==> src/rtl/dds_mod_ctrl.sv <==
// Quadrant sequencer and BPSK/OOK symbol controller for the dds_dp quarter-wave datapath.
// Tracks co6 carries to step P/S through a full sine period and applies modulation per symbol.
module dds_mod_ctrl #(
    parameter int CYC_W = 4
) (
    input  logic             clk,
    input  logic             rst,
    input  logic             en,
    input  logic [1:0]       mode,
    input  logic [CYC_W-1:0] cycles_per_sym,
    input  logic             bit_valid,
    input  logic             bit_data,
    output logic             bit_ready,
    input  logic             co6,
    output logic             P,
    output logic             S,
    output logic             amp_en,
    output logic             sym_start,
    output logic             underrun,
    output logic             busy
);

    typedef enum logic [1:0] {
        ST_IDLE = 2'd0,
        ST_ARM  = 2'd1,
        ST_RUN  = 2'd2
    } state_t;

    localparam logic [1:0]       MODE_CW   = 2'b00;
    localparam logic [1:0]       MODE_BPSK = 2'b01;
    localparam logic [1:0]       MODE_OOK  = 2'b10;
    localparam logic [CYC_W-1:0] CNT_ONE   = CYC_W'(1);
    localparam logic [CYC_W-1:0] CNT_ZERO  = CYC_W'(0);

    state_t           state_r, state_s;
    logic [1:0]       q_r, q_s;
    logic [CYC_W-1:0] per_cnt_r, per_cnt_s;
    logic [CYC_W-1:0] n_r, n_s;
    logic [1:0]       mode_r, mode_s;
    logic             cur_bit_r, cur_bit_s;
    logic             underrun_r, underrun_s;
    logic             sym_end_s, boundary_s, bit_ready_s;
    logic             p_s, s_s, amp_en_s;
    logic             p_r, s_r, amp_en_r, sym_start_r, busy_r;

    // State register
    always_ff @(posedge clk) begin
        if (!rst) begin
            state_r <= ST_IDLE;
        end else begin
            state_r <= state_s;
        end
    end

    // Next-state logic; dropping en returns to IDLE from anywhere
    always_comb begin
        state_s = state_r;
        if (!en) begin
            state_s = ST_IDLE;
        end else begin
            case (state_r)
                ST_IDLE: state_s = ST_ARM;
                ST_ARM:  state_s = co6 ? ST_RUN : ST_ARM;
                ST_RUN:  state_s = ST_RUN;
                default: state_s = ST_IDLE;
            endcase
        end
    end

    // Symbol boundary detection: last address of the last quadrant of the last period, or ARM alignment
    always_comb begin
        sym_end_s  = (q_r == 2'd3) && (per_cnt_r == (n_r - CNT_ONE));
        boundary_s = rst && en && co6 &&
                     ((state_r == ST_ARM) || ((state_r == ST_RUN) && sym_end_s));
    end

    // Sequencing datapath: quadrant/period counters, symbol parameters and bit capture
    always_comb begin
        q_s         = q_r;
        per_cnt_s   = per_cnt_r;
        n_s         = n_r;
        mode_s      = mode_r;
        cur_bit_s   = cur_bit_r;
        underrun_s  = underrun_r;
        bit_ready_s = 1'b0;
        if (!en) begin
            q_s        = 2'd0;
            per_cnt_s  = CNT_ZERO;
            cur_bit_s  = 1'b0;
            underrun_s = 1'b0;
        end else if (boundary_s) begin
            q_s         = 2'd0;
            per_cnt_s   = CNT_ZERO;
            mode_s      = mode;
            n_s         = (cycles_per_sym == CNT_ZERO) ? CNT_ONE : cycles_per_sym;
            bit_ready_s = (mode == MODE_BPSK) || (mode == MODE_OOK);
            if (bit_ready_s && bit_valid) begin
                cur_bit_s = bit_data;
            end else if (bit_ready_s) begin
                cur_bit_s  = 1'b0;
                underrun_s = 1'b1;
            end else begin
                cur_bit_s = 1'b0;
            end
        end else if ((state_r == ST_RUN) && co6) begin
            q_s = q_r + 2'd1;
            if (q_r == 2'd3) begin
                per_cnt_s = per_cnt_r + CNT_ONE;
            end else begin
                per_cnt_s = per_cnt_r;
            end
        end else begin
            q_s = q_r;
        end
    end

    // Output decode from next-cycle values so P/S land together with the dds_dp address wrap
    always_comb begin
        p_s      = 1'b0;
        s_s      = 1'b0;
        amp_en_s = 1'b0;
        if (state_s == ST_RUN) begin
            p_s      = q_s[0];
            s_s      = q_s[1] ^ ((mode_s == MODE_BPSK) && cur_bit_s);
            amp_en_s = !((mode_s == MODE_OOK) && !cur_bit_s);
        end else begin
            p_s      = 1'b0;
            s_s      = 1'b0;
            amp_en_s = 1'b0;
        end
    end

    // Datapath and registered output state
    always_ff @(posedge clk) begin
        if (!rst) begin
            q_r         <= 2'd0;
            per_cnt_r   <= CNT_ZERO;
            n_r         <= CNT_ONE;
            mode_r      <= MODE_CW;
            cur_bit_r   <= 1'b0;
            underrun_r  <= 1'b0;
            p_r         <= 1'b0;
            s_r         <= 1'b0;
            amp_en_r    <= 1'b0;
            sym_start_r <= 1'b0;
            busy_r      <= 1'b0;
        end else begin
            q_r         <= q_s;
            per_cnt_r   <= per_cnt_s;
            n_r         <= n_s;
            mode_r      <= mode_s;
            cur_bit_r   <= cur_bit_s;
            underrun_r  <= underrun_s;
            p_r         <= p_s;
            s_r         <= s_s;
            amp_en_r    <= amp_en_s;
            sym_start_r <= boundary_s;
            busy_r      <= (state_s != ST_IDLE);
        end
    end

    assign bit_ready = bit_ready_s;
    assign P         = p_r;
    assign S         = s_r;
    assign amp_en    = amp_en_r;
    assign sym_start = sym_start_r;
    assign underrun  = underrun_r;
    assign busy      = busy_r;

endmodule

==> config.mk <==
export PLATFORM = asap7
export DESIGN_NAME = dds_mod_ctrl
export DESIGN_NICKNAME = d
export VERILOG_FILES = /design/src/rtl/dds_mod_ctrl.sv
export SDC_FILE = /design/constraint.sdc
export NUM_CORES = 1
export LEC_CHECK = 0
export ABC_AREA = 1
export ABC_CLOCK_PERIOD_IN_PS = 300
export BUFFER_PORTS_ARGS = -buffer_cell BUFx3_ASAP7_75t_R
export CORE_UTILIZATION = 45
export CORNER = BC
export DETAILED_ROUTE_END_ITERATION = 8
export HOLD_SLACK_MARGIN = 15.0
export PLACE_DENSITY = 0.66
export SYNTH_ARGS = -nofsm -noshare
export SYNTH_HDL_FRONTEND = slang
export SYNTH_SLANG_ARGS = --single-unit
==> constraint.sdc <==
# times in ps, capacitances in fF
create_clock -name clk -period 300 [get_ports clk]
set_input_delay 30 -clock clk [delete_from_list [all_inputs] [get_ports clk]]
set_output_delay 30 -clock clk [all_outputs]
set_load 0.5 [all_outputs]
======== After elaboration in Yosys (flattened, before gate mapping) ========
Index checks and enable logic that the tools add are counted.
word-level totals
  bits in registers ....................... 21
  input port bits ......................... 12
  output and inout port bits .............. 7
  word-level logic and storage cells ...... 64
cells by class
  $add $sub $neg .......................... 3
  equal/unequal tests ..................... 9
  multiplexer cells ....................... 14
  bitwise gates (word level) .............. 4
  reductions and logical operators ........ 22
operators with widths
  cell                                                                   number
  2-bit 2-to-1 mux                                                       7
  2-bit equality test, second input constant                             5
  1-bit logical AND                                                      9
  2-bit AND reduction                                                    4
  2-bit by 1-bit equality test with 1-bit output, second input constant  3
  2-bit one-hot mux with 3 select lines                                  1
  1-bit 2-to-1 mux                                                       5
  4-bit by 1-bit adder with 4-bit output, second input constant          1
  4-bit equality test                                                    1
  4-bit logical NOT                                                      1
  4-bit 2-to-1 mux                                                       1
  4-bit by 1-bit subtractor with 4-bit output, second input constant     1
  1-bit NOT                                                              3
  3-bit AND reduction                                                    1
  3-bit OR reduction                                                     1
  2-bit by 1-bit adder with 2-bit output, second input constant          1
  1-bit logical NOT                                                      2
  2-bit logical NOT                                                      1
  1-bit logical OR                                                       2
  2-bit nonzero test                                                     1
  1-bit XOR                                                              1

======== Longest topological paths before layout ========
Gate-level depths: netlist of run 1.
  depth after elaboration ................. 11
  depth in mapped cells ................... 11
  mapped depth without buffers ............ 11

======== Worst setup path after synthesis of run 1 ========
No wires, ideal clock.
  kind .................................... register to register
  from .................................... reg n_r[1]
  to ...................................... reg s_r, in the netlist S
  library setup time ...................... 15.4 ps
  data arrival time ....................... 210.2 ps
  path slack .............................. 74.4 ps
  stages on the path, launching flop included .. 11
  buffers on the path ..................... 0
  clock period less this slack ............ 225.6 ps
  path through ............................ DFFHQNx1 > NAND3x1 > XOR2x2 > INVx1 > NOR2x1 > AOI21x1 > NOR2x2 > OR3x1 > INVx2 > OAI21x1 > AOI21x1
on the way
  longest elaborated chain between the ends .. 11
  elaborated cells between the ends (all ways) .. 15
RTL lines
  item                                            line  RTL
  start: declaration                              38    logic [CYC_W-1:0] n_r, n_s;
  start signal: assignment                        150   n_r <= n_s;
  4-bit by 1-bit subtractor with 4-bit output *   72    sym_end_s = (q_r == 2'd3) && (per_cnt_r == (n_r - CNT_ONE));
  4-bit equality test *                           72
  1-bit logical AND *                             72
  1-bit logical AND *                             74    ((state_r == ST_ARM) || ((state_r == ST_RUN) && sym_end_s));
  1-bit logical OR *                              74
  1-bit logical AND *                             73    boundary_s = rst && en && co6 &&
  2-bit 2-to-1 mux                                91    end else if (boundary_s) begin
  2-bit 2-to-1 mux                                86    if (!en) begin
  2-bit by 1-bit equality test with 1-bit output  124   s_s = q_s[1] ^ ((mode_s == MODE_BPSK) && cur_bit_s);
  1-bit logical AND                               124
  1-bit XOR *                                     124
  end signal: assignment                          155   s_r <= s_s;
  end: declaration                                44    logic p_r, s_r, amp_en_r, sym_start_r, busy_r;
Mark *: on every way between the ends. The rest lies on a longest branch, timed or not.
A chain may end at the register's enable or synchronous reset.

======== Worst setup path after layout of run 1 ========
  from .................................... reg n_r[1]
  to ...................................... out bit_ready
on the way
  longest elaborated chain between the ends .. 8
RTL lines
  item                                         line  RTL
  4-bit by 1-bit subtractor with 4-bit output  72
  4-bit equality test                          72
  1-bit logical AND                            72
  1-bit logical AND                            74
  1-bit logical OR                             74
  1-bit logical AND                            73
  1-bit 2-to-1 mux                             91
  1-bit 2-to-1 mux                             86
  end: declaration                             13    output logic bit_ready,
Every way passes these cells.

==> summary.md, run 1 <==
| Metric | Value |
|---|---|
| WL M2 | 119 µm |
| Syn nets | 165 |
| Wire length on M4 | 21 µm |
| Critical Path AT | 231 ps |
| Die Y | 8.353 µm |
| Synth-to-layout area growth | 19.26% |
| Seq/Total Area, Yosys | 33.71% |
| Final period utilization | 87.04% |
| CTS clock-pin slew for the worst setup and hold paths | 26 ps |
| TritonCTS clock tree | built |
| RSZ-0062 raised after global routing | false |
| Hold Path Stages | 3 |
| Routed WL | 275 µm |
| Pwr Density | 8537 nW/µm² |
| Routed Antenna Nets | 0 |
| Synthesis warning total | 1 |
| PortBufs | 18 |
| Register share of total power | 58.5% |
| Antenna diode count | 0 |
| Total core area | 39.23 µm² |
| CP Class | reg -> out |
| Max-slew violation count | 0 |
| Total track usage | 5.240% |
| Hold Vio Cnt, Final | 0 |
| FP Rows | 23 |
| Clock Sinks | 21 |
| Max_cap viols | 0 |
| WP data required | 270 ps |
| Post-CTS Setup Bufs | 0 |
| Final setup fails | 0 |
| Post-synthesis xor/xnor area fraction | 7.143% |
| Pin count of the biggest net entering global routing | 12 |
| Drt drc | 0 |
| Internal Power | 0.1368 mW |
| CTS Buf Count | 3 |
| Startpoint types | flop |
| Adder-cell area share of the yosys netlist | 0% |
| Detailed Routing Iterations Pass 1 | 2 |
| Switching pwr | 0.04816 mW |
| Part of the power in combinational logic | 14.5% |
| I/O pin total | 19 |
| Net Sw Frac | 26.04% |
| Syn avg cell area | 0.1187 µm² |
| Share of layout cells above drive strength 1 | 30.17% |
| DP HPWL | 232.7 µm |
| Worst hold path class | in -> reg |
| Clk buf depth | 2 |
| Crit-path max FO | 6 |
| Fmax | 3830 MHz |
| Root buffer cell | BUFx2 |
| Filler Cells Inserted | 210 |
| Slew headroom | 81.38% |
| Setup TNS | 0 ps |
| Nets | 192 |
| Pleak | 13.75 nW |
| Clock skew | 2.498 ps |
| Outcome | finished clean |
| Distinct cells, synth | 22 |
| CTS HTree Levels | 1 |
| Peak supply drop | 2.679 mV |
| Die Wd | 8.353 µm |
| Min cycle time layout | 261.1 ps |
| Worst Hold Slack | 17.28 ps |
| Largest family of logic cells by synthesized area | simple AND/OR/NAND/NOR gates |
| Initial Util | 46.30% |
| Hold Startpoint | rst |
| DIE AREA | 69.77 µm² |
| Iter 0 DRT Violations | 20 |
| Crit path from | n_r[1]$_SDFFE_PN0P_ |
| Worst r2r path cells | 10 |
| DR WL/cell | 1.222 µm |
| DR vias | 1182 |
| Clock share of power | 27.0% |
| Compound-Gate Fraction of Synth Area | 16.05% |
| Vias in the first global route | 1119 |
| Routability cong. | 0.4894 |
| #FFs+latches synth | 21 |
| Mapped cell area | 18.17 µm² |
| First-pass GRT wire length | 466 µm |
| Worst Max-Slew Pin Slew | 59.57 ps |
| DR WL M3 | 128 µm |
| R2r startpoint | n_r[1]$_SDFFE_PN0P_ |
| Total grt overflow | 0 |
| Clock latency on the worst-skew pair | 34 ps |
| Area share of and/or/nand/nor cells after synthesis | 33.39% |
| Gate count of the mapped netlist | 153 |
| Worst Setup End Kind | output port |
| Vias/cell | 5.253 |
[registers in the layout, summed over array words and instances, names as in the netlist]
signal and flops:
n_r 4, sym_start 1, S 1, mode_r 2, per_cnt_r 4, q_r 2
amp_en 1, busy 1, underrun 1, state_r 2, P 1, cur_bit_r 1
[what timing repair did]
item / 4_1_cts / 5_1_grt
hold endpoints to repair: 4 / 1
gates resized for setup: 0 / 0
hold buffers: 4 / 1
[critical path, stage by stage (launching register included)]
cell and delay (ps):
DFFHQNx1 55, INVx1 13, OA21x2 20, NOR2x1 8
XOR2x2 26, INVx1 8, OAI21x1 27, AND3x1 28
BUFx3 14
[kinds of logic (layout without fill, tap and decap cells)]
logic type	Yosys count	after routing
AOI/OAI and AO/OA	28	28
buffers and inverters	38	64
DFF	21	21
xor gates and xnor gates	8	8
and+or+nand+nor	58	58
[synth_stat cells]
library cell / n / share of area (%)
NAND2x1: 12 / 5.8
OA21x2: 8 / 4.5
XOR2x2: 5 / 4.4
AND4x1: 2 / 1.1
NAND2x2: 2 / 1.6
NOR2x1: 14 / 6.7
AOI21x1: 4 / 2.6
XNOR2x2: 2 / 1.8
INVx3: 1 / 0.40
NAND3x1: 9 / 7.9
AND3x1: 10 / 4.8
BUFx2: 1 / 0.40
AND2x2: 4 / 1.9
AO21x1: 8 / 3.9
INVx1: 33 / 7.9
XOR2x1: 1 / 0.96
DFFHQNx1: 21 / 34
OR3x1: 2 / 0.96
NOR3x1: 1 / 0.88
OAI21x1: 8 / 5.1
NOR2x2: 2 / 1.6
INVx2: 3 / 0.96
[path summary, 6_finish.rpt]
check	slack (ps)	to
max	39	bit_ready
min	17	n_r[1]$_SDFFE_PN0P_
max reg2reg	63	per_cnt_r[1]$_SDFFE_PP0P_
min reg2reg	51	n_r[3]$_SDFFE_PN0P_
[cell type report]
class	count	area (µm²)	share of cell area (%)
multi-input cells	94	10.28	47.44
flip-flops and latches	21	6.124	28.26
repair buffers	23	1.939	8.950
inverters	37	1.691	7.806
well taps	46	1.341	6.191
clock buffers	4	0.2916	1.346
[power groups by stage]
stage	Clock [mW]	Combinational (mW)	Sequential, mW
after floorplan	0	0.0175	0.112
after global placement	0	0.0252	0.112
after detailed placement	0	0.0254	0.113
after CTS	0.0515	0.0266	0.108
after global routing	0.0540	0.0280	0.108
final	0.0499	0.0268	0.108
[cells in the final DEF (no fill, tap or decap), drive strengths merged]
cell    synthesis  layout
XOR2            6       6
INV            37      37
OA21            8       8
DFFHQN         21      21
BUF             1      27
OAI21           8       8
NAND3           9       9
AND2            4       4
NAND2          14      14
AND3           10      10
OR3             2       2
AOI21           4       4
AND4            2       2
NOR2           16      16
XNOR2           2       2
AO21            8       8
NOR3            1       1
[metrics by stage]
stage          std cells  total power [mW]  cell area [µm²]  utilization, %  setup slack (ps)
3_3_place_gp         216            0.1377            21.01           53.55             65.00
3_5_place_dp         216            0.1379            21.01           53.55             61.67
6_report             225            0.1850            21.67           55.22             38.89
4_1_cts              224            0.1864            21.59           55.04             37.70
2_1_floorplan        153            0.1298            18.17               -             74.39
5_1_grt              225            0.1904            21.67           55.22             29.56
[per-layer routing]
layer  share of wire, %  vias up  GRT usage [%]
M1                    -      524              -
M4                  7.6        8          2.057
M6                    0        0              0
M7                    0        -              0
M2                   43      611          11.59
M5                  2.5        0          1.715
M3                   47       39          10.27
Note: power is estimated with default switching activity, not from simulation.
==> run 2: changes to the inputs <==
--- a/config.mk
+++ b/config.mk
@@ -11,7 +11,6 @@
 export CORE_UTILIZATION = 45
 export CORNER = BC
 export DETAILED_ROUTE_END_ITERATION = 8
-export HOLD_SLACK_MARGIN = 15.0
 export PLACE_DENSITY = 0.66
 export SYNTH_ARGS = -nofsm -noshare
 export SYNTH_HDL_FRONTEND = slang
==> constraint.sdc (replaced) <==
# times in ps, capacitances in fF
create_clock -name clk -period 300 [get_ports clk]
set_input_delay 30 -clock clk [delete_from_list [all_inputs] [get_ports clk]]
set_output_delay 30 -clock clk [all_outputs]
set_load 5 [all_outputs]
==> run 2 against run 1 <==
Via count down 2.3%. Final area down 1.7%. Clock skew hardly changed. Clock power about the same. Largest cell class unchanged.
==> summary.md, run 2 (same netlist as run 1, synthesis figures left out) <==
| Metric | Value |
|---|---|
| Drt drc | 0 |
| Clock latency on the worst-skew pair | 34 ps |
| RSZ-0062 raised after global routing | false |
| Hold Vio Cnt, Final | 0 |
| Post-CTS Setup Bufs | 0 |
| Pwr Density | 8656 nW/µm² |
| Max_cap viols | 0 |
| Die Y | 8.353 µm |
| Antenna diode count | 0 |
| Filler Cells Inserted | 209 |
| Largest registers | n_r (4), per_cnt_r (4) |
| Routability cong. | 0.4894 |
| Nets | 187 |
| Synth-to-layout area growth | 17.25% |
| Die Wd | 8.353 µm |
| CTS resizes | 0 |
| Critical Path AT | 236 ps |
| CTS Hold Bufs | 0 |
| Pleak | 13.53 nW |
| Worst Hold Slack | 7.465 ps |
| FP Rows | 23 |
| Slew headroom | 81.45% |
| Critical Path Max Stage Delay | 55 ps |
| Leading cell type in the layout, fill and taps excluded | INVx1 |
| Vias/cell | 5.250 |
| Final setup fails | 0 |
| Fmax | 3761 MHz |
| Routed WL | 271 µm |
| Min cycle time layout | 265.9 ps |
| Routed Antenna Nets | 0 |
| CTS Buf Count | 3 |
| CP Class | reg -> out |
| Clk buf depth | 2 |
| Worst hold path class | in -> reg |
| Outcome | finished clean |
| CP Depth | 8 |
| Detailed Routing Iterations Pass 1 | 2 |
| Crit path buf inv count | 3 |
| Hold Startpoint | cycles_per_sym[1] |
| CP endpoint | bit_ready |
| Most frequent cells in the layout | INVx1, DFFHQNx1, BUFx3 |
| R2r startpoint | n_r[1]$_SDFFE_PN0P_ |
| DR vias | 1155 |
| Reg2Reg Setup Slack | 63 ps |
| Max-slew violation count | 0 |
| Crit path from | n_r[1]$_SDFFE_PN0P_ |
| Crit-path max FO | 6 |
| Seq. cell area | 6.124 µm² |
| Most frequent CP cell | INVx1 |
| Total core area | 39.23 µm² |
| Worst r2r path cells | 10 |
| CTS HTree Levels | 1 |
| Reg2Reg Capture Point | per_cnt_r[1]$_SDFFE_PP0P_ |
| Cells along the critical path | INVx1 -> OA21x2 -> NOR2x1 -> XOR2x2 -> INVx1 -> OAI21x1 -> AND3x1 -> BUFx3 |
| Total track usage | 5.176% |
| Multi-input gate area | 10.28 µm² |
| DIE AREA | 69.77 µm² |
| Setup TNS | 0 ps |
| Slowest stage cell on the critical path | DFFHQNx1 |
| Iter 0 DRT Violations | 23 |
| CTS clock-pin slew for the worst setup and hold paths | 26 ps |
| Crit path max-delay family | flip-flops |
| Initial Util | 46.30% |
| Clock skew | 2.460 ps |
| PortBufs | 18 |
| WP data required | 270 ps |
| DP HPWL | 232.7 µm |
| Total grt overflow | 0 |
| Pin count of the biggest net entering global routing | 12 |
| Peak supply drop | 2.686 mV |
| Root buffer cell | BUFx2 |
| Startpoint types | flop |
| Worst Setup End Kind | output port |
| TritonCTS clock tree | built |
| DR WL/cell | 1.232 µm |
| Vias in the first global route | 1109 |
| Clock Sinks | 21 |
| Worst Max-Slew Pin Slew | 59.37 ps |
| I/O pin total | 19 |
| First-pass GRT wire length | 458 µm |
| Final period utilization | 88.62% |
| Share of layout cells above drive strength 1 | 28.16% |
## run 2: cell types whose count changed in the layout (fill, tap and decap cells not counted), sizes merged
cell  previous run  this run
BUF             27        22
## run 2: worst min-delay path by stage
| stage | endpoint | slack [ps] | depth (start not counted) |
|---|---|---|---|
| after CTS | n_r[1]$_SDFFE_PN0P_ | 7 | 2 |
| after floorplan | cur_bit_r$_SDFF_PN0_ | 31 | 2 |
| after global routing | n_r[1]$_SDFFE_PN0P_ | 6 | 2 |
| after detailed placement | n_r[1]$_SDFFE_PN0P_ | 47 | 2 |
| after global placement | n_r[1]$_SDFFE_PN0P_ | 47 | 2 |
| final | n_r[1]$_SDFFE_PN0P_ | 7 | 2 |
## run 2: area by class of cell
cell class	instances	share of cell area, %
multi-input combinational	94	48.25
sequential	21	28.75
inverter	37	7.940
timing repair buffer	18	7.392
tap	46	6.297
clock buffer	4	1.369
## run 2: through the flow
stage	worst slack, ps	cell area, µm²	instances	utilization (%)	total power [mW]
final	34.15	21.30	220	54.29	0.1844
after global routing	24.87	21.30	220	54.29	0.1898
after detailed placement	61.67	21.01	216	53.55	0.1388
after floorplan	73.53	18.17	153	-	0.1308
after global placement	65.00	21.01	216	53.55	0.1386
after CTS	32.71	21.30	220	54.29	0.1862
## run 2: worst reg2reg max path: stages (launching register included)
cell and delay (ps):
DFFHQNx1 55, XOR2x1 27, NAND2x2 12, NAND3x1 14, NOR2x1 10, AOI21x1 28, NOR2x2 25, INVx3 21
NAND2x2 12, AO21x1 19, NOR2x1 7
## run 2: where the power goes
group / switching [mW] / internal, mW
Sequential: 0.00159 / 0.107
Clock: 0.0320 / 0.0179
Combinational: 0.0150 / 0.0112
## run 2: routing by layer
metal	wire length, µm	track usage [%]	up-vias
M1	-	-	514
M2	118	11.43	592
M3	124	10.03	41
M4	22	2.178	8
M5	6	1.715	0
M6	0	0	0
M7	0	0	-
==> run 3: changes to the inputs <==
--- a/config.mk
+++ b/config.mk
@@ -6,7 +6,7 @@
 export NUM_CORES = 1
 export LEC_CHECK = 0
 export ABC_AREA = 1
-export ABC_CLOCK_PERIOD_IN_PS = 300
+export ABC_CLOCK_PERIOD_IN_PS = 320
 export BUFFER_PORTS_ARGS = -buffer_cell BUFx3_ASAP7_75t_R
 export CORE_UTILIZATION = 45
 export CORNER = BC
==> constraint.sdc (replaced) <==
# times in ps, capacitances in fF
create_clock -name clk -period 320 [get_ports clk]
set_input_delay 32 -clock clk [delete_from_list [all_inputs] [get_ports clk]]
set_output_delay 32 -clock clk [all_outputs]
set_load 5 [all_outputs]
==> run 3 against run 2 <==
Routed wire length is 0.74% higher. Clock power grew 32%. Utilization rose by 0.41 points. Total power grew 4.3%. Critical endpoint unchanged. Highest routed layer unchanged. Flip-flop and latch count is the same. Largest power group unchanged.
==> summary.md, run 3 (same netlist as run 1, synthesis figures left out) <==
| Metric | Value |
|---|---|
| Leading cell type in the layout, fill and taps excluded | INVx1 |
| CTS resizes | 0 |
| Detailed Routing Iterations Pass 1 | 2 |
| Slew headroom | 81.37% |
| DIE AREA | 69.77 µm² |
| Total core area | 39.23 µm² |
| Max_cap viols | 0 |
| Slowest stage cell on the critical path | DFFHQNx1 |
| Antenna diode count | 0 |
| Critical Path Max Stage Delay | 54 ps |
| WP data required | 288 ps |
| CTS Buf Count | 3 |
| First-pass GRT wire length | 470 µm |
| Peak supply drop | 2.410 mV |
| Die Y | 8.353 µm |
| Most frequent cells in the layout | INVx1, DFFHQNx1, BUFx3 |
| Crit path max-delay family | flip-flops |
| I/O pin total | 19 |
| Vias in the first global route | 1126 |
| Die Wd | 8.353 µm |
| Filler Cells Inserted | 222 |
| Fmax | 3704 MHz |
| Worst hold path class | in -> reg |
| Iter 0 DRT Violations | 17 |
| Critical Path AT | 238 ps |
| DR vias | 1158 |
| Routed WL | 273 µm |
| Min cycle time layout | 270.0 ps |
| Vias/cell | 5.264 |
| Nets | 187 |
| Reg2Reg Setup Slack | 83 ps |
| Reg2Reg Capture Point | S$_SDFF_PN0_ |
| Seq. cell area | 6.124 µm² |
| Hold Path Stages | 2 |
| Total grt overflow | 0 |
| Worst hold endpoint | n_r[3]$_SDFFE_PN0P_ |
| Outcome | finished clean |
| Synth-to-layout area growth | 18.14% |
| RSZ-0062 raised after global routing | false |
| Cells along the critical path | INVx2 -> OA21x2 -> NOR2x1 -> XOR2x2 -> INVx1 -> OAI21x1 -> AND3x1 -> BUFx3 |
| Pin count of the biggest net entering global routing | 13 |
| Pleak | 13.72 nW |
| Worst Max-Slew Pin Slew | 59.60 ps |
| DR WL/cell | 1.241 µm |
| Final period utilization | 84.38% |
| CTS Hold Bufs | 0 |
| Pwr Density | 8956 nW/µm² |
| Hold Startpoint | cycles_per_sym[3] |
| Clock latency on the worst-skew pair | 36 ps |
| Multi-input gate area | 10.28 µm² |
| Clk buf depth | 2 |
| Crit path from | n_r[0]$_SDFFE_PN1P_ |
| FP Rows | 23 |
| Worst Setup End Kind | output port |
| CP Depth | 8 |
| CTS HTree Levels | 1 |
| Routability cong. | 0.4893 |
| Root buffer cell | BUFx2 |
| Hold Vio Cnt, Final | 0 |
| Pwr Total | 0.1922 mW |
| Max-slew violation count | 0 |
| Post-CTS Setup Bufs | 0 |
| Crit-path max FO | 6 |
| Share of layout cells above drive strength 1 | 28.16% |
| TritonCTS clock tree | built |
| Clock Sinks | 21 |
| Clock skew | 3.970 ps |
| Initial Util | 46.30% |
| Routed Antenna Nets | 0 |
| Final setup fails | 0 |
| DP HPWL | 235.1 µm |
| Drt drc | 0 |
| CP Class | reg -> out |
| Startpoint types | flop |
| R2r startpoint | per_cnt_r[1]$_SDFFE_PP0P_ |
| PortBufs | 18 |
| Total track usage | 5.335% |
| Crit path buf inv count | 3 |
| Setup TNS | 0 ps |
| Worst r2r path cells | 10 |
| CTS clock-pin slew for the worst setup and hold paths | 29 ps |
| Largest registers | n_r (4), per_cnt_r (4) |
[run 3: changes by cell type in the layout (fill, tap and decap cells not counted)]
cell    before  now
BUFx12       0    1
BUFx2        4    3
[run 3: how the worst max path moves through the flow]
stage / slack, ps / endpoint
floorplan: 94 / underrun$_SDFFE_PN0P_
global placement: 85 / S$_SDFF_PN0_
detailed placement: 83 / per_cnt_r[1]$_SDFFE_PP0P_
CTS: 51 / bit_ready
global route: 42 / bit_ready
finish: 50 / bit_ready
[run 3: stage by stage]
step / instance area [µm²] / hold slack, ps / utilization, % / worst slack (ps) / instances
5_1_grt: 21.46 / 6.524 / 54.70 / 42.50 / 220
2_1_floorplan: 18.17 / 32.96 / - / 93.53 / 153
6_report: 21.46 / 7.191 / 54.70 / 49.99 / 220
4_1_cts: 21.46 / 8.046 / 54.70 / 51.15 / 220
3_3_place_gp: 21.01 / 48.98 / 53.55 / 85.01 / 216
3_5_place_dp: 21.01 / 49.07 / 53.55 / 83.06 / 216
[run 3: cell type report]
class                      instances  share of cell area, %
timing repair buffer              18                  7.337
sequential                        21                  28.53
tap                               46                  6.250
multi-input combinational         94                  47.89
inverter                          37                  7.880
clock buffer                       4                  2.106
[run 3: where the power goes]
part	internal [mW]	leakage, nW	switching (mW)
sequential	0.100	3.41	0.00147
clock	0.0339	0.359	0.0322
combinational	0.0105	9.94	0.0140
total	0.144	13.7	0.0477
[run 3: metal layers]
| layer | global-route usage (%) | wire length, µm | vias to the layer above |
|---|---|---|---|
| M6 | 0 | 0 | 0 |
| M5 | 1.970 | 7 | 0 |
| M3 | 10.45 | 126 | 45 |
| M7 | 0 | 0 | - |
| M4 | 2.117 | 23 | 9 |
| M1 | - | - | 515 |
| M2 | 11.59 | 116 | 589 |
